<file path="config.mk">
export PLATFORM = ihp-sg13g2
export DESIGN_NAME = pipeline_mem_arbiter
export DESIGN_NICKNAME = d
export VERILOG_FILES = /design/src/rtl/cpu_types_pkg.sv /design/src/rtl/pipeline_mem_arbiter.sv
export SDC_FILE = /design/constraint.sdc
export NUM_CORES = 1
export LEC_CHECK = 0
export CORE_MARGIN = 22
export CORE_UTILIZATION = 35
export DETAILED_ROUTE_END_ITERATION = 10
export DONT_BUFFER_PORTS = 1
export SETUP_SLACK_MARGIN = 0.02
export SLEW_MARGIN = 20
export SYNTH_ARGS = -nofsm -noshare
export SYNTH_HDL_FRONTEND = slang
export SYNTH_SLANG_ARGS = --single-unit
</file>
<file path="constraint.sdc">
create_clock -name CLK -period 2.6 [get_ports CLK]
set_clock_uncertainty 0.15 [all_clocks]
set_input_delay 0.52 -clock CLK [delete_from_list [all_inputs] [get_ports CLK]]
set_output_delay 0.52 -clock CLK [all_outputs]
set_load 0.01 [all_outputs]
</file>
<file path="src/rtl/cpu_types_pkg.sv">
// Shared CPU/memory types: RAM status, arbiter FSM states and the abort fill word.
package cpu_types_pkg;

  typedef enum logic [1:0] {
    FREE   = 2'd0,
    BUSY   = 2'd1,
    ACCESS = 2'd2,
    ERROR  = 2'd3
  } ramstate_t;

  typedef enum logic [1:0] {
    ARB_IDLE   = 2'd0,
    ARB_IREAD  = 2'd1,
    ARB_DREAD  = 2'd2,
    ARB_DWRITE = 2'd3
  } arb_state_t;

  localparam logic [31:0] ARB_BAD_DATA = 32'hBAD1BAD1;

  // True when the requester that owns the current access still holds its request.
  function automatic logic req_held(input arb_state_t st, input logic iren,
                                    input logic dren, input logic dwen);
    logic held;
    case (st)
      ARB_IREAD:  held = iren;
      ARB_DREAD:  held = dren;
      ARB_DWRITE: held = dwen;
      default:    held = 1'b0;
    endcase
    return held;
  endfunction

endpackage

</file>
<file path="src/rtl/pipeline_mem_arbiter.sv">
// Single-port RAM arbiter: data requests win over instruction fetches; each
// grant is tracked by a small FSM with a saturating timeout counter.
module pipeline_mem_arbiter
  import cpu_types_pkg::*;
#(
  parameter int TIMEOUT = 16,
  parameter int CNT_W   = $clog2(TIMEOUT + 1)
) (
  input  logic        CLK,
  input  logic        nRST,
  input  logic        iREN,
  input  logic [31:0] iaddr,
  output logic        ihit,
  output logic [31:0] iload,
  input  logic        dREN,
  input  logic        dWEN,
  input  logic [31:0] daddr,
  input  logic [31:0] dstore,
  output logic        dhit,
  output logic [31:0] dload,
  output logic        ramREN,
  output logic        ramWEN,
  output logic [31:0] ramaddr,
  output logic [31:0] ramstore,
  input  logic [31:0] ramload,
  input  ramstate_t   ramstate,
  output logic        mem_err
);

  localparam logic [CNT_W-1:0] CNT_LAST = CNT_W'(TIMEOUT - 1);

  arb_state_t       state_r, state_s;
  logic [CNT_W-1:0] cnt_r;
  logic [31:0]      addr_r, store_r, iload_r, dload_r;
  logic             ihit_r, dhit_r, mem_err_r;
  logic             grant_s, done_s, abort_s, hit_s;
  logic [31:0]      data_s;

  // Next-state: arbitrate in idle (skipping hit cycles), finish or abort in access states.
  always_comb begin
    state_s = state_r;
    grant_s = 1'b0;
    done_s  = 1'b0;
    abort_s = 1'b0;
    case (state_r)
      ARB_IDLE: begin
        if (ihit_r || dhit_r) begin
          state_s = ARB_IDLE;
        end else if (dWEN) begin
          state_s = ARB_DWRITE;
          grant_s = 1'b1;
        end else if (dREN) begin
          state_s = ARB_DREAD;
          grant_s = 1'b1;
        end else if (iREN) begin
          state_s = ARB_IREAD;
          grant_s = 1'b1;
        end else begin
          state_s = ARB_IDLE;
        end
      end
      default: begin
        if (ramstate == ACCESS) begin
          done_s  = 1'b1;
          state_s = ARB_IDLE;
        end else if ((ramstate == ERROR) || (cnt_r == CNT_LAST)) begin
          abort_s = 1'b1;
          state_s = ARB_IDLE;
        end else begin
          state_s = state_r;
        end
      end
    endcase
  end

  // A hit is only issued if the owner is still asking when the access ends.
  assign hit_s  = (done_s || abort_s) && req_held(state_r, iREN, dREN, dWEN);
  assign data_s = done_s ? ramload : ARB_BAD_DATA;

  // FSM state, grant latches, timeout counter, hit pulses and load registers.
  always_ff @(posedge CLK or negedge nRST) begin
    if (!nRST) begin
      state_r   <= ARB_IDLE;
      cnt_r     <= {CNT_W{1'b0}};
      addr_r    <= 32'd0;
      store_r   <= 32'd0;
      ihit_r    <= 1'b0;
      dhit_r    <= 1'b0;
      iload_r   <= 32'd0;
      dload_r   <= 32'd0;
      mem_err_r <= 1'b0;
    end else begin
      state_r <= state_s;
      ihit_r  <= hit_s && (state_r == ARB_IREAD);
      dhit_r  <= hit_s && (state_r != ARB_IREAD);
      if (grant_s) begin
        addr_r  <= (state_s == ARB_IREAD) ? iaddr : daddr;
        store_r <= (state_s == ARB_DWRITE) ? dstore : 32'd0;
        cnt_r   <= {CNT_W{1'b0}};
      end else if ((state_r != ARB_IDLE) && (cnt_r != CNT_LAST)) begin
        cnt_r <= cnt_r + CNT_W'(1);
      end
      if (abort_s) begin
        mem_err_r <= 1'b1;
      end
      if (hit_s && (state_r == ARB_IREAD)) begin
        iload_r <= data_s;
      end
      if (hit_s && (state_r == ARB_DREAD)) begin
        dload_r <= data_s;
      end
    end
  end

  // Strobes decode straight from the state register so they fall with nRST.
  assign ramREN   = (state_r == ARB_IREAD) || (state_r == ARB_DREAD);
  assign ramWEN   = (state_r == ARB_DWRITE);
  assign ramaddr  = (state_r != ARB_IDLE) ? addr_r : 32'd0;
  assign ramstore = (state_r == ARB_DWRITE) ? store_r : 32'd0;
  assign ihit     = ihit_r;
  assign dhit     = dhit_r;
  assign iload    = iload_r;
  assign dload    = dload_r;
  assign mem_err  = mem_err_r;

endmodule

</file>
<file path="ihp-sg13g2_excerpts/config.mk">
# Some lines of ihp-sg13g2/config.mk
# The design's config.mk overrides what is set with ?=.
export DONT_USE_CELLS += \
sg13g2_lgcp_1 \
sg13g2_sighold \
sg13g2_slgcp_1 \
sg13g2_dfrbp_2
export MIN_ROUTING_LAYER    ?= Metal2
export MAX_ROUTING_LAYER    ?= Metal5
</file>
<file path="ihp-sg13g2_excerpts/tech.lef">
# Some lines of ihp-sg13g2/lef/sg13g2_tech.lef
LAYER Metal2
  TYPE ROUTING ;
  DIRECTION VERTICAL ;
  PITCH 0.48 ;
  WIDTH 0.20 ;
END Metal2
LAYER Metal3
  TYPE ROUTING ;
  DIRECTION HORIZONTAL ;
  PITCH 0.42 ;
  WIDTH 0.20 ;
END Metal3
LAYER Metal4
  TYPE ROUTING ;
  DIRECTION VERTICAL ;
  PITCH 0.48 ;
  WIDTH 0.20 ;
END Metal4
LAYER Metal5
  TYPE ROUTING ;
  DIRECTION HORIZONTAL ;
  PITCH 0.42 ;
  WIDTH 0.20 ;
END Metal5
# Some lines of ihp-sg13g2/lef/sg13g2_stdcell.lef
SITE CoreSite
  CLASS CORE ;
  SIZE 0.48 BY 3.78 ;
END CoreSite
</file>
<file path="ihp-sg13g2_excerpts/setRC.tcl">
# Some lines of ihp-sg13g2/setRC.tcl
# kohm/um and pF/um, for estimates until the routed wires are extracted.
set_layer_rc -layer Metal2 -resistance 2.53519E-03 -capacitance 1.69121E-04
set_layer_rc -layer Metal3 -resistance 1.54329E-03 -capacitance 1.82832E-04
set_layer_rc -layer Metal4 -resistance 6.31424E-04 -capacitance 1.66454E-04
set_layer_rc -layer Metal5 -resistance 6.84051E-04 -capacitance 8.57431E-05
set_wire_rc -signal -resistance 2.07259E-03 -capacitance 1.73072E-04
set_wire_rc -clock -resistance 2.48603E-03 -capacitance 1.44812E-04
</file>
<file path="ihp-sg13g2_excerpts/cells.lib">
/* Excerpt of the cell library that the flow read, with its values unchanged. Cells: for some kinds
   of gate, the type with the most total area after synthesis of run 1. It also covers part of the
   worst setup path after synthesis of run 1. Some of that path's arcs have their delay table, in
   full. The other tables are samples, cut to their first index points. Other cells, attributes and
   tables are omitted. */
/* ihp-sg13g2/lib/sg13g2_stdcell_typ_1p20V_25C.lib */
library (sg13g2_stdcell_typ_1p20V_25C) {
  delay_model : table_lookup;
  capacitive_load_unit (1,pf);
  leakage_power_unit : "1pW";
  time_unit : "1ns";
  voltage_unit : "1V";
  input_threshold_pct_fall : 50;
  input_threshold_pct_rise : 50;
  nom_temperature : 25;
  nom_voltage : 1.2;
  output_threshold_pct_fall : 50;
  output_threshold_pct_rise : 50;
  slew_lower_threshold_pct_fall : 20;
  slew_lower_threshold_pct_rise : 20;
  slew_upper_threshold_pct_fall : 80;
  slew_upper_threshold_pct_rise : 80;
  operating_conditions (sg13g2_stdcell_typ_1p20V_25C) {
    process : 1;
    temperature : 25;
    voltage : 1.2;
  }
  lu_table_template (TIMING_DELAY_7x7ds1) {
    variable_1 : input_net_transition;
    variable_2 : total_output_net_capacitance;
  }
  power_lut_template (passive_POWER_7x1ds1) {
    variable_1 : input_transition_time;
  }
  cell (sg13g2_a22oi_1) {
    area : 10.8486;
    cell_leakage_power : 138.865;
    pin (Y) {
      direction : "output";
      function : "!((A1*A2)+(B1*B2))";
      max_capacitance : 0.3;
    }
    pin (A1) {
      direction : "input";
      capacitance : 0.00310361;
    }
    pin (A2) {
      direction : "input";
      capacitance : 0.00309569;
    }
    pin (B1) {
      direction : "input";
      capacitance : 0.00303787;
    }
    pin (B2) {
      direction : "input";
      capacitance : 0.00301539;
    }
  }
  cell (sg13g2_buf_1) {
    area : 7.2576;
    pin (X) {
      direction : "output";
      function : "A";
      max_capacitance : 0.3;
      timing () {
        related_pin : "A";
        timing_sense : positive_unate;
        timing_type : combinational;
        cell_rise (TIMING_DELAY_7x7ds1) {
          index_1 ("0.0186, 0.0966, 0.174, 0.3294, 0.6408, 1.263, 2.5074");
          index_2 ("0.001, 0.0234, 0.039, 0.0648, 0.108, 0.18, 0.3");
          values ( \
            "0.0497009, 0.115315, 0.158891, 0.230819, 0.350969, 0.551218, 0.884669", \
            "0.0829743, 0.149228, 0.192875, 0.26469, 0.385024, 0.585176, 0.91895", \
            "0.103788, 0.170779, 0.214343, 0.286279, 0.406452, 0.606907, 0.940268", \
            "0.132908, 0.202704, 0.246186, 0.317797, 0.437829, 0.63809, 0.971759", \
            "0.172056, 0.249008, 0.292117, 0.363637, 0.483223, 0.683356, 1.01661", \
            "0.224761, 0.315172, 0.358203, 0.429152, 0.5489, 0.747993, 1.08054", \
            "0.295565, 0.406667, 0.45348, 0.525325, 0.64542, 0.845755, 1.1786" \
          );
        }
      }
    }
    pin (A) {
      direction : "input";
      capacitance : 0.00226339;
    }
  }
  cell (sg13g2_dfrbpq_1) {
    area : 48.9888;
    cell_leakage_power : 510.516;
    pin (Q) {
      direction : "output";
      function : "IQ";
      max_capacitance : 0.3;
    }
    pin (CLK) {
      direction : "input";
      capacitance : 0.00276968;
      internal_power () {
        rise_power (passive_POWER_7x1ds1) {
          index_1 ("0.0186, 0.0966, 0.174");
          values ( \
            "0.0110468, 0.0106605, 0.0106869" \
          );
        }
      }
    }
    pin (D) {
      direction : "input";
      capacitance : 0.00141962;
    }
    pin (RESET_B) {
      direction : "input";
      capacitance : 0.00508666;
    }
    ff (IQ,IQN) {
      clear : "RESET_B'";
      clocked_on : "CLK";
      next_state : "D";
    }
  }
  cell (sg13g2_nand2_1) {
    area : 7.2576;
    cell_leakage_power : 81.2456;
    pin (Y) {
      direction : "output";
      function : "!(A*B)";
      max_capacitance : 0.3;
    }
    pin (A) {
      direction : "input";
      capacitance : 0.00288593;
    }
    pin (B) {
      direction : "input";
      capacitance : 0.00297812;
    }
  }
  cell (sg13g2_o21ai_1) {
    area : 9.072;
    pin (Y) {
      direction : "output";
      function : "!((A1+A2)*B1)";
      max_capacitance : 0.3;
      timing () {
        related_pin : "A2";
        timing_sense : negative_unate;
        timing_type : combinational;
        cell_rise (TIMING_DELAY_7x7ds1) {
          index_1 ("0.0186, 0.0966, 0.174, 0.3294, 0.6408, 1.263, 2.5074");
          index_2 ("0.001, 0.0234, 0.039, 0.0648, 0.108, 0.18, 0.3");
          values ( \
            "0.0584838, 0.216364, 0.323736, 0.501108, 0.797254, 1.29094, 2.11355", \
            "0.0878974, 0.251992, 0.359716, 0.537206, 0.834034, 1.32767, 2.1505", \
            "0.108542, 0.286795, 0.394957, 0.572486, 0.869307, 1.3633, 2.186", \
            "0.138326, 0.351492, 0.466028, 0.646014, 0.942668, 1.43697, 2.25916", \
            "0.182284, 0.454787, 0.590403, 0.787454, 1.09313, 1.58775, 2.4096", \
            "0.246029, 0.602823, 0.773941, 1.01491, 1.36082, 1.8818, 2.7062", \
            "0.341258, 0.812032, 1.03885, 1.34698, 1.78162, 2.39048, 3.28783" \
          );
        }
      }
    }
    pin (A1) {
      direction : "input";
      capacitance : 0.00337155;
    }
    pin (A2) {
      direction : "input";
      capacitance : 0.0033406;
    }
    pin (B1) {
      direction : "input";
      capacitance : 0.00320963;
    }
  }
}
</file>
After elaboration in Yosys (flattened, before gate mapping) --
Index checks and enable logic that the tools add are counted.
Storage, ports and cells: memory bits (writable) 0, memories 0, register bits after elaboration 138, bits in read-only memories 0, latch bits 0, input port bits 135
Cells by class: div/mod/pow operators 0, multiply operators 0, $add $sub $neg 1, eq/ne operators 10, magnitude comparators 0, shift-type cells 0, reductions and logical operators 12, muxes and demuxes 25, bitwise logic cells 0
Operators with widths (count):
- 2-to-1 mux 32 bit | 5
- 2-to-1 mux 2 bit | 6
- 2-to-1 mux 1 bit | 11
- == test 2 bit (second input constant) | 5
- 2-to-1 mux 5 bit | 2
- adder 5 x 1 -> 5 bit (second input constant) | 1
- == test 5 x 4 -> 1 bit (second input constant) | 1
- logical AND 1 bit | 5
- != test 5 x 4 -> 1 bit (second input constant) | 1
- == test 2 x 1 -> 1 bit (second input constant) | 2
- logical OR 1 bit | 4
- nonzero test 2 bit | 2
- case mux 1 bit (3 select lines) | 1
- zero test 2 bit | 1
- != test 2 x 1 -> 1 bit (second input constant) | 1

Depth between registers and ports, before layout --
Gate-level depths: netlist of run 1.
word-level depth 8, mapped depth 9

Worst setup path after synthesis of run 1 --
No wires, ideal clock.
path kind input port to flip-flop, start in dWEN, end reg cnt_r[4], arrival time 1.191 ns, setup slack 1.135 ns, data required time 2.327 ns, cell stages on the path 8, library setup time 0.123 ns, cells stage by stage nor2_1 inv_1 o21ai_1 buf_1 buf_4 buf_1 nand2_1 a21oi_1
Between the ends: cells in the longest elaborated chain, start to end 4
RTL lines:
- start: declaration | RTL line pipeline_mem_arbiter.sv:16 | input logic dWEN,
- 2-to-1 mux 1 bit * | RTL line pipeline_mem_arbiter.sv:49 | end else if (dWEN) begin
- 2-to-1 mux 1 bit * | RTL line pipeline_mem_arbiter.sv:47 | if (ihit_r || dhit_r) begin
- 2-to-1 mux 1 bit * | RTL line pipeline_mem_arbiter.sv:45 | case (state_r)
- 2-to-1 mux 5 bit or nonzero test 2 bit (tied branches)
- end signal: assignment | RTL line pipeline_mem_arbiter.sv:84 | cnt_r <= {CNT_W{1'b0}};
- end signal: assignment | RTL line pipeline_mem_arbiter.sv:99 | cnt_r <= {CNT_W{1'b0}};
- end signal: assignment | RTL line pipeline_mem_arbiter.sv:101 | cnt_r <= cnt_r + CNT_W'(1);
- end: declaration | RTL line pipeline_mem_arbiter.sv:33 | logic [CNT_W-1:0] cnt_r;
Every way passes the cells marked *; elsewhere a longest branch is shown, timed or not. A chain may end at the register's enable or synchronous reset.

Final worst setup path of run 1 --
start reg state_r[1], end out ramaddr[30]
Between the ends: cells in the longest elaborated chain, start to end 2
RTL lines:
- start: declaration | RTL line pipeline_mem_arbiter.sv:32 | arb_state_t state_r, state_s;
- start signal: assignment | RTL line pipeline_mem_arbiter.sv:93 | state_r <= state_s;
- nonzero test 2 bit | RTL line pipeline_mem_arbiter.sv:118 | assign ramaddr = (state_r != ARB_IDLE) ? addr_r : 32'd0;
- 2-to-1 mux 32 bit | RTL line pipeline_mem_arbiter.sv:118
- end: declaration | RTL line pipeline_mem_arbiter.sv:23 | output logic [31:0] ramaddr,
Every way passes these cells.

Cells and area after synthesis of run 1, for the excerpt's cell types --
Cells by type:
- dfrbpq_1 | count 138, area 6760.5 sq um
- nand2_1 | count 115, area 834.6 sq um
- a22oi_1 | count 64, area 694.3 sq um
- o21ai_1 | count 68, area 616.9 sq um
- buf_1 | count 22, area 159.7 sq um
- types not in the excerpt (22) | count 250, area 2342.4 sq um
- all cells | count 657, area 11408.3 sq um

Cell delays on the worst setup path before layout of run 1 --
No wires, ideal clock.
Start of the path: path kind input port to flip-flop, arrival at the input port 0.5200 ns
Arc by arc:
- nor2_1 | arc A->Y, edge in and out fall->rise, slew at the input 0.0000 ns, load 0.0090 pF, arc delay 0.0825 ns, arrival at the output 0.6025 ns
- inv_1 | arc A->Y, edge in and out rise->fall, slew at the input 0.0901 ns, load 0.0032 pF, arc delay 0.0453 ns, arrival at the output 0.6479 ns
- o21ai_1 | arc A2->Y, edge in and out fall->rise, slew at the input 0.0300 ns, load 0.0023 pF, arc delay 0.0720 ns, arrival at the output 0.7198 ns
- buf_1 | arc A->X, edge in and out rise->rise, slew at the input 0.0614 ns, load 0.0077 pF, arc delay 0.0877 ns, arrival at the output 0.8076 ns
- buf_4 | arc A->X, edge in and out rise->rise, slew at the input 0.0428 ns, load 0.0283 pF, arc delay 0.1062 ns, arrival at the output 0.9138 ns
- buf_1 | arc A->X, edge in and out rise->rise, slew at the input 0.0458 ns, load 0.0306 pF, arc delay 0.1472 ns, arrival at the output 1.0610 ns
- nand2_1 | arc B->Y, edge in and out rise->fall, slew at the input 0.1327 ns, load 0.0028 pF, arc delay 0.0755 ns, arrival at the output 1.1364 ns
- a21oi_1 | arc B1->Y, edge in and out fall->rise, slew at the input 0.0421 ns, load 0.0014 pF, arc delay 0.0549 ns, arrival at the output 1.1914 ns
At the end point: arrival time 1.1914 ns, data required time 2.3268 ns, setup slack 1.1354 ns

==> results.json, run 1 <==
{
  "finalWeightedCongestion": 0.598,
  "slew_headroom_pct": 82.6,
  "syn_nets": 792,
  "busiest_layer": "Metal2",
  "fin_nets": 861,
  "wl_microns": 27000,
  "required_ns": 1.93,
  "worstPathArrival_ns": 1.51,
  "die_y_microns": 225,
  "drtIter0Drc": 235,
  "power.leakage_nw": 1290,
  "setup_viol": 0,
  "clock_sinks": 138,
  "rows": 47,
  "start_util_pct": 35.6,
  "drv_fanout": 1,
  "start_kind": "register",
  "cts.repair.resized": 0,
  "critPathMaxStageDelay_ns": 0.25,
  "antenna_found_initial": 0,
  "vdd_drop_max_uv": 4510,
  "drive_gt1_share_pct": 11.7,
  "synthMostInstantiatedCell": "dfrbpq_1",
  "cts_root_buffer": "buf_8",
  "clock_path_buffers": 3,
  "cts_tree": "built",
  "synth-seq-cells": 138,
  "yosysWarnings": 1,
  "yosysSeqAreaShare_pct": 59.3,
  "regToRegStartpoint": "state_r[0]$_DFF_PN0_",
  "cp_max_fo": 8,
  "violations": "max-fanout violations",
  "postCtsSetupBuffers": 0,
  "crit_type": "reg2out",
  "power_frac_seq_pct": 51.4,
  "hpwl_microns": 20900,
  "ys_types": 27,
  "final.setup.tns_ns": 0,
  "hold_violations": 0,
  "ff2ff_path_depth": 7,
  "postCtsHoldBufs": 0,
  "total_power_mw": 8.86,
  "swShare_pct": 26.2,
  "fmax_ghz": 0.459,
  "ant_nets": 0,
  "n_antenna_cell": 0,
  "crit_path_top_delay_cell": "nor2_1",
  "die_area_sq_um": 50400,
  "via_per_inst": 6.41,
  "period_minus_slack_ns": 2.18,
  "startpoint": "state_r[1]$_DFF_PN0_",
  "gr-total-overflow": 0,
  "end_kind": "output pin",
  "status": "complete, but fails checks",
  "rsz0062_at_grt": "no",
  "pwr-share-clk_pct": 29.4,
  "clk_pin_slew_ns": 0.03,
  "crit_chain": "buf_1 > nor2_1 > buf_2 > buf_1 > nor2_1",
  "portBuffers": 0,
  "grt_pass1_vias": 4891,
  "powerDensity_nw_per_um2": 687,
  "cts_buffers": 49,
  "die_x_microns": 225,
  "ys.flop_type": "dfrbpq_1",
  "wl_per_cell_microns": 36.8,
  "switchingPower_mw": 2.32,
  "coreArea_sq_um": 32100,
  "grt_pass1_wl_microns": 39100,
  "maxSlewViolCount": 0,
  "maxCapViolCount": 0,
  "worstSetupEndpoint": "ramaddr[30]",
  "hold_class": "in2async",
  "htreeDepth": 5,
  "worstSkewPairLatency_ns": 0.37,
  "synth_common_cells": "dfrbpq_1, nand2_1, inv_1, o21ai_1, a22oi_1",
  "netlist_area_sq_um": 11400,
  "nWellTaps": 0,
  "syn_to_final_growth_pct": 13.0,
  "synth_top_area_cell": "dfrbpq_1",
  "ios": 268,
  "fin_crit_sh_pct": 83.7,
  "reg2reg_slack_ns": 0.81,
  "grt_max_degree": 139,
  "use_metal4_pct": 0.0261,
  "route.vias.total": 4707,
  "power_frac_comb_pct": 19.2,
  "synth_top_area_share_pct": 59.3,
  "tightestPinTransition_ns": 0.436,
  "p_int_mw": 6.53,
  "grt_util_all_layers_pct": 7.05,
  "drtPass1Iterations": 4,
  "grt_use_metal3_pct": 12.4,
  "drc": 0,
  "synth_area_leaders": "dfrbpq_1, nand2_1, a22oi_1, o21ai_1, a21oi_2",
  "rr_endpoint": "addr_r[25]$_DFFE_PN0P_",
  "syn-mean-instance-area_sq_um": 17.4,
  "use_metal2_pct": 16.2,
  "syn_inst": 657
}
-- final cells by class --
class	count	area [sq um]
flip-flops and latches	138	6760
multi-input cells	399	3670
clock buffers	49	1500
repair buffers	70	535
clock inverters	10	54.4
inverters	68	370
fillers	1937	19200
-- cell families (layout without fill, tap and decap cells) --
kind of cell	count (synthesis)	after routing	share of synthesized area (%)
flip-flops	138	138	59.3
AND/OR/NAND/NOR	223	223	15.4
AO/OA/AOI/OAI	173	173	16.3
XOR/XNOR	3	3	0.382
buffers and inverters	120	197	8.62
-- registers in the layout (all words and copies together) (netlist names) --
signal and cells:
ihit 1, state_r 2, addr_r 32, store_r 32, iload 32, dload 32
cnt_r 5, mem_err 1, dhit 1
-- power by group through the flow --
stage	sequential, mW	clock [mW]	combinational, mW
6_report	4.55	2.61	1.70
5_1_grt	4.63	2.75	1.93
4_1_cts	4.57	2.64	1.71
3_5_place_dp	4.59	0	1.71
3_3_place_gp	4.58	0	1.65
2_1_floorplan	4.41	0	1.39
-- through the flow --
stage / area (sq um) / hold WS (ns) / worst slack (ns) / instances / util, %
after floorplan: 11400 / 0.109 / 1.14 / 657 / -
after global placement: 11300 / 0.121 / 0.711 / 675 / 35.3
after detailed placement: 11300 / 0.125 / 0.682 / 675 / 35.3
after CTS: 12900 / 0.0887 / 0.390 / 734 / 40.2
after global routing: 12900 / 0.0813 / 0.295 / 734 / 40.2
final: 12900 / 0.112 / 0.424 / 734 / 40.2
-- critical path: cells and delay by family (launching register included) --
family / cells / cell delay, ns
buffers and inverters: 3 / 0.57
DFF: 1 / 0.20
and+or+nand+nor: 2 / 0.37
-- layer usage --
metal / vias to the layer above / routed length [microns]
Metal3: 51 / 13400
Metal5: - / 0
Metal1: 2409 / -
Metal4: 0 / 244
Metal2: 2247 / 13400
-- cell usage in the layout (no fill, tap or decap), types with 2 or more instances in the layout --
master,netlist,layout
buf_1,22,66
inv_1,68,78
o21ai_1,68,68
a21oi_2,31,31
buf_8,3,34
buf_2,13,2
or3_1,2,2
a21oi_1,7,7
a22oi_1,64,64
dfrbpq_1,138,138
and2_1,36,36
nand2_1,115,115
nand3b_1,2,2
nor2b_1,6,6
nor2_1,52,52
buf_16,2,16
a21o_1,3,3
xnor2_1,2,2
nand3_1,4,4
-- worst min-delay path by stage --
stage,start,endpoint,slack [ns]
5_1_grt,daddr[19],addr_r[19]$_DFFE_PN0P_,0.08
4_1_cts,daddr[19],addr_r[19]$_DFFE_PN0P_,0.09
3_5_place_dp,cnt_r[4]$_DFFE_PN0P_,cnt_r[4]$_DFFE_PN0P_,0.13
3_3_place_gp,cnt_r[4]$_DFFE_PN0P_,cnt_r[4]$_DFFE_PN0P_,0.12
6_report,nRST,store_r[17]$_DFFE_PN0P_,0.11
2_1_floorplan,cnt_r[4]$_DFFE_PN0P_,cnt_r[4]$_DFFE_PN0P_,0.11
No activity file was read; power rests on OpenSTA's default activity.
==> inputs of run 2 (changes only) <==
ABC_AREA = 1   (was default)
clock period = 2.2 ns   (was 2.6 ns; I/O delays follow)
==> run 2 against run 1 <==
Compared with the run above:
- area after synthesis is 7.4% higher
- synthesized cell count is 15% higher
- design area is 9.0% higher
- via count is 11% higher
- die area is 5.9% higher
- global-route usage is 0.10 points higher
- non-clock buffer count is 23 higher
- sequential cell count stayed put
- critical endpoint is now ramaddr[23]
- highest routed layer unchanged
- count of clock-buffer cells in the layout stayed put
- routed wire length is 7.8% higher
- hold slack worse by 0.090 ns
- register-to-register slack worse by 0.37 ns
- the flow still finishes with violations (max-fanout violations)
==> results.json, run 2 <==
{
  "grt_pass1_wl_microns": 42900,
  "wl_metal2_microns": 15800,
  "nWellTaps": 0,
  "vdd_drop_max_uv": 6760,
  "wl_microns": 29100,
  "metal3_length_microns": 12600,
  "postLayoutCoreUtil_pct": 40.6,
  "maxCapViolCount": 0,
  "synth_common_cells": "nand2_1, dfrbpq_1, nand3_1, inv_1, nor2b_1",
  "clock_path_buffers": 3,
  "synthMostInstantiatedCell": "nand2_1",
  "drtIter0Drc": 340,
  "drtPass1Iterations": 4,
  "layout_common_cells": "nand2_1, dfrbpq_1, nand3_1",
  "crit_type": "reg2out",
  "n_antenna_cell": 0,
  "yosysSeqAreaShare_pct": 55.2,
  "required_ns": 1.61,
  "postCtsSetupBuffers": 0,
  "fin_nets": 986,
  "worstSkewPairLatency_ns": 0.38,
  "drc": 0,
  "drive_gt1_share_pct": 7.45,
  "portBuffers": 0,
  "metal4WireLength_microns": 672,
  "grt_pass1_vias": 5414,
  "setup_ws_ns": 0.205,
  "ios": 268,
  "slew_headroom_pct": 89.6,
  "syn_nets": 892,
  "cts_root_buffer": "buf_8",
  "synth_top_area_cell": "dfrbpq_1",
  "powerDensity_nw_per_um2": 785,
  "place_ws_ns": 0.399,
  "violations": "max-fanout violations",
  "final_common_cell": "nand2_1",
  "rows": 49,
  "die_y_microns": 231,
  "ys.flop_type": "dfrbpq_1",
  "setup_viol": 0,
  "ys_types": 25,
  "final.setup.tns_ns": 0,
  "hpwl_microns": 22500,
  "hold_violations": 0,
  "yosysWarnings": 1,
  "die_x_microns": 231,
  "synth_top_area_share_pct": 55.2,
  "fillers": 2110,
  "cts_tree": "built",
  "syn_inst": 757,
  "syn_to_final_growth_pct": 14.7,
  "start_util_pct": 35.4,
  "maxSlewViolCount": 0,
  "cts_buffers": 49,
  "finalWeightedCongestion": 0.569,
  "cp_max_fo": 8,
  "worstPathArrival_ns": 1.40,
  "gr-total-overflow": 0,
  "drv_fanout": 1,
  "clock_sinks": 138,
  "fmax_ghz": 0.501,
  "fin_crit_sh_pct": 90.7,
  "wl_per_cell_microns": 33.9,
  "grt_max_degree": 139,
  "syn-mean-instance-area_sq_um": 16.2,
  "status": "complete, but fails checks",
  "power.leakage_nw": 1370,
  "ant_nets": 0,
  "grt_util_all_layers_pct": 7.15,
  "start_kind": "register",
  "clk_pin_slew_ns": 0.03,
  "synth-seq-cells": 138,
  "die_area_sq_um": 53400,
  "netlist_area_sq_um": 12300,
  "via_per_inst": 6.10,
  "htreeDepth": 5,
  "antenna_found_initial": 0,
  "synth_area_leaders": "dfrbpq_1, nand2_1, nand3_1, mux2_1, nor2b_1",
  "coreArea_sq_um": 34600,
  "hold_class": "in2async",
  "rsz0062_at_grt": "no",
  "tightestPinTransition_ns": 0.260,
  "route.vias.total": 5239,
  "end_kind": "output pin",
  "period_minus_slack_ns": 1.99
}
[run 2: power by group]
group	total, mW	internal, mW	switching (mW)
combinational	2.39	0.976	1.42
sequential	5.53	4.95	0.586
clock	3.10	2.17	0.930
[run 2: cell families after synthesis]
kind of cell / synth area share [%]
simple gates: 28.0
flops: 55.2
buf+inv: 8.62
compound gates: 2.90
mux: 5.33
[run 2: layout make-up]
cell class                 count  area, sq um  area share (%)
sequential                   138         6760            48.1
multi-input combinational    493         4440            31.6
clock buffer                  49         1500            10.7
timing repair buffer          93          878            6.25
inverter                      76          417            2.97
clock inverter                10         54.4           0.387
[run 2: what timing repair did]
action,in CTS,in global routing
gates resized for setup,0,1
endpoints found under the setup margin,0,7
hold buffers,4,17
endpoints found under the hold margin,4,26
[run 2: worst paths after layout]
path	startpoint	depth (start not counted)	to	slack (ns)
max	state_r[1]$_DFF_PN0_	6	ramaddr[23]	0.21
min	nRST	0	dload[27]$_DFFE_PN0P_	0.02
max reg2reg	state_r[1]$_DFF_PN0_	9	store_r[18]$_DFFE_PN0P_	0.44
min reg2reg	store_r[27]$_DFFE_PN0P_	2	store_r[27]$_DFFE_PN0P_	0.14
max in group asynchronous	nRST	0	addr_r[14]$_DFFE_PN0P_	1.77
min in group CLK	dstore[15]	2	store_r[15]$_DFFE_PN0P_	0.03
[run 2: worst max-delay path, stage by stage, from the launching register on]
cell      delay (ns)
dfrbpq_1        0.20
inv_2           0.05
nand2_1         0.11
inv_1           0.21
buf_2           0.20
buf_1           0.17
nor2b_1         0.11
[run 2: per-stage QoR]
stage          cell area [sq um]  cells  hold WS, ns  power, mW
2_1_floorplan              12300    757        0.119       7.26
3_3_place_gp               12100    779        0.129       7.92
3_5_place_dp               12100    779        0.131       7.97
4_1_cts                    13800    842      0.00123       11.1
5_1_grt                    14100    859     0.000115       11.6
6_report                   14100    859       0.0225       11.0
[run 2: metal layers]
metal / GRT usage [%] / vias to the layer above / part of all wire, %
Metal2: 18.1 / 2470 / 54
Metal3: 11.1 / 82 / 43
Metal4: 0.220 / 0 / 2.3
Metal5: 0 / - / 0
Metal1: - / 2687 / -
==> inputs of run 3 (changes only) <==
--- a/constraint.sdc
+++ b/constraint.sdc
@@ -4,2 +4,2 @@
 set_output_delay 0.44 -clock CLK [all_outputs]
-set_load 0.01 [all_outputs]
+set_load 0.02 [all_outputs]
==> run 3 against run 2 <==
Compared with the run above:
- the flow still finishes with violations (max-fanout violations)
- worst setup slack worse by 0.053 ns
- sequential share of layout area is 0.90 points lower
- non-clock buffer count rose by 19
- first-iteration DRC count fell by 5.6%
- sequential power grew 3%
- routed wire length rose by 1.7%
- cell count is 2.2% higher
- combinational power grew 7%
- via count increased by 2.1%
- die area is the same
- sequential cell count unchanged
- clock power hardly changed
- critical endpoint is now ramaddr[3]
- largest cell class unchanged
- largest power group unchanged
- highest routed layer unchanged
==> results.json, run 3 (same netlist as run 2, synthesis figures left out) <==
{
  "clock_path_buffers": 3,
  "maxSlewViolCount": 0,
  "crit_path_top_delay_cell": "dfrbpq_1",
  "htreeDepth": 5,
  "ios": 268,
  "die_x_microns": 231,
  "crit_type": "reg2out",
  "start_kind": "register",
  "worstSkewPairLatency_ns": 0.38,
  "fin_crit_sh_pct": 93.1,
  "antenna_found_initial": 0,
  "route.vias.total": 5351,
  "portBuffers": 0,
  "nWellTaps": 0,
  "drive_gt1_share_pct": 7.18,
  "final_common_cell": "nand2_1",
  "drtIter0Drc": 321,
  "slew_headroom_pct": 86.5,
  "violations": "max-fanout violations",
  "grt_max_degree": 139,
  "crit_chain": "inv_2 > nand2_1 > inv_2 > buf_1 > buf_1 > nor2b_1",
  "die_area_sq_um": 53400,
  "tightestPinTransition_ns": 0.339,
  "start_util_pct": 35.4,
  "period_minus_slack_ns": 2.05,
  "powerDensity_nw_per_um2": 794,
  "wl_per_cell_microns": 33.7,
  "worstPathArrival_ns": 1.46,
  "ant_nets": 0,
  "critPathMaxStageDelay_ns": 0.21,
  "power.leakage_nw": 1360,
  "coreArea_sq_um": 34600,
  "syn_to_final_growth_pct": 16.9,
  "end_kind": "output pin",
  "fin_area_sq_um": 14300,
  "required_ns": 1.61,
  "gr-total-overflow": 0,
  "grt_pass1_vias": 5324,
  "cts_tree": "built",
  "status": "complete, but fails checks",
  "cts_root_buffer": "buf_8",
  "postLayoutCoreUtil_pct": 41.4,
  "cp_max_fo": 8,
  "setup_viol": 0,
  "n_antenna_cell": 0,
  "hold-worst-slack_ns": 0.0273,
  "layout_common_cells": "nand2_1, dfrbpq_1, nand3_1",
  "final.setup.tns_ns": 0,
  "rows": 49,
  "drv_fanout": 1,
  "placed_cell_area_sq_um": 12200,
  "drc": 0,
  "vdd_drop_max_uv": 12400,
  "grt_pass1_wl_microns": 42300,
  "die_y_microns": 231,
  "placed_cells": 784,
  "hold_violations": 0,
  "finalWeightedCongestion": 0.578,
  "final_cells": 878,
  "drtPass1Iterations": 4,
  "grt_util_all_layers_pct": 7.13,
  "hold_class": "in2async",
  "fin_nets": 1005,
  "postCtsSetupBuffers": 0,
  "fmax_ghz": 0.488,
  "hpwl_microns": 22600,
  "via_per_inst": 6.09,
  "clock_sinks": 138,
  "rsz0062_at_grt": "no",
  "maxCapViolCount": 0,
  "cts_buffers": 49,
  "wl_microns": 29600,
  "clk_pin_slew_ns": 0.02
}
run 3: final timing paths:
| path | cells past startpoint | slack [ns] | startpoint | end |
|---|---|---|---|---|
| min in group CLK | 2 | 0.03 | dstore[29] | store_r[29]$_DFFE_PN0P_ |
| hold / removal | 0 | 0.03 | nRST | iload[23]$_DFFE_PN0P_ |
| max in group asynchronous | 1 | 1.49 | nRST | iload[27]$_DFFE_PN0P_ |
| hold reg to reg | 2 | 0.14 | store_r[26]$_DFFE_PN0P_ | store_r[26]$_DFFE_PN0P_ |
| setup / recovery | 6 | 0.15 | state_r[1]$_DFF_PN0_ | ramaddr[3] |
| setup reg to reg | 9 | 0.48 | state_r[1]$_DFF_PN0_ | addr_r[31]$_DFFE_PN0P_ |
run 3: routing by layer:
| layer | wire (microns) | share of wire (%) | GRT usage [%] | vias to the layer above |
|---|---|---|---|---|
| Metal2 | 16200 | 55 | 18.2 | 2531 |
| Metal1 | - | - | - | 2726 |
| Metal4 | 648 | 2.2 | 0.0571 | 0 |
| Metal3 | 12700 | 43 | 11.1 | 94 |
| Metal5 | 0 | 0 | 0 | - |
run 3: layout make-up:
| cell class | instances | area [sq um] |
|---|---|---|
| clock buffers | 49 | 1500 |
| clock inverters | 10 | 54.4 |
| fillers | 2114 | 20300 |
| inverters | 76 | 419 |
| multi-input cells | 493 | 4440 |
| flip-flops and latches | 138 | 6760 |
| repair buffers | 112 | 1140 |
run 3: critical path: cells and delay by family (launching register included):
family                 cells  cell delay [ns]
DFF                        1             0.21
and+or+nand+nor            2             0.27
buffers and inverters      4             0.63
run 3: per-stage QoR:
stage | power (mW) | setup WS, ns
after global placement | 8.25 | 0.448
after CTS | 11.4 | 0.0366
final | 11.4 | 0.153
after global routing | 12.0 | 0.0674
after detailed placement | 8.30 | 0.413
after floorplan | 7.57 | 0.835
run 3: timing repair:
item,in CTS,in global routing
endpoints found under the hold margin,0,48
hold buffers,0,35
resized for setup,0,1
setup endpoints to repair,0,8
run 3: power breakdown:
group          internal [mW]  total, mW  switching [mW]
Sequential              4.95       5.72           0.768
Clock                   2.17       3.10           0.932
Combinational          0.998       2.56            1.56
Total                   8.11       11.4            3.26
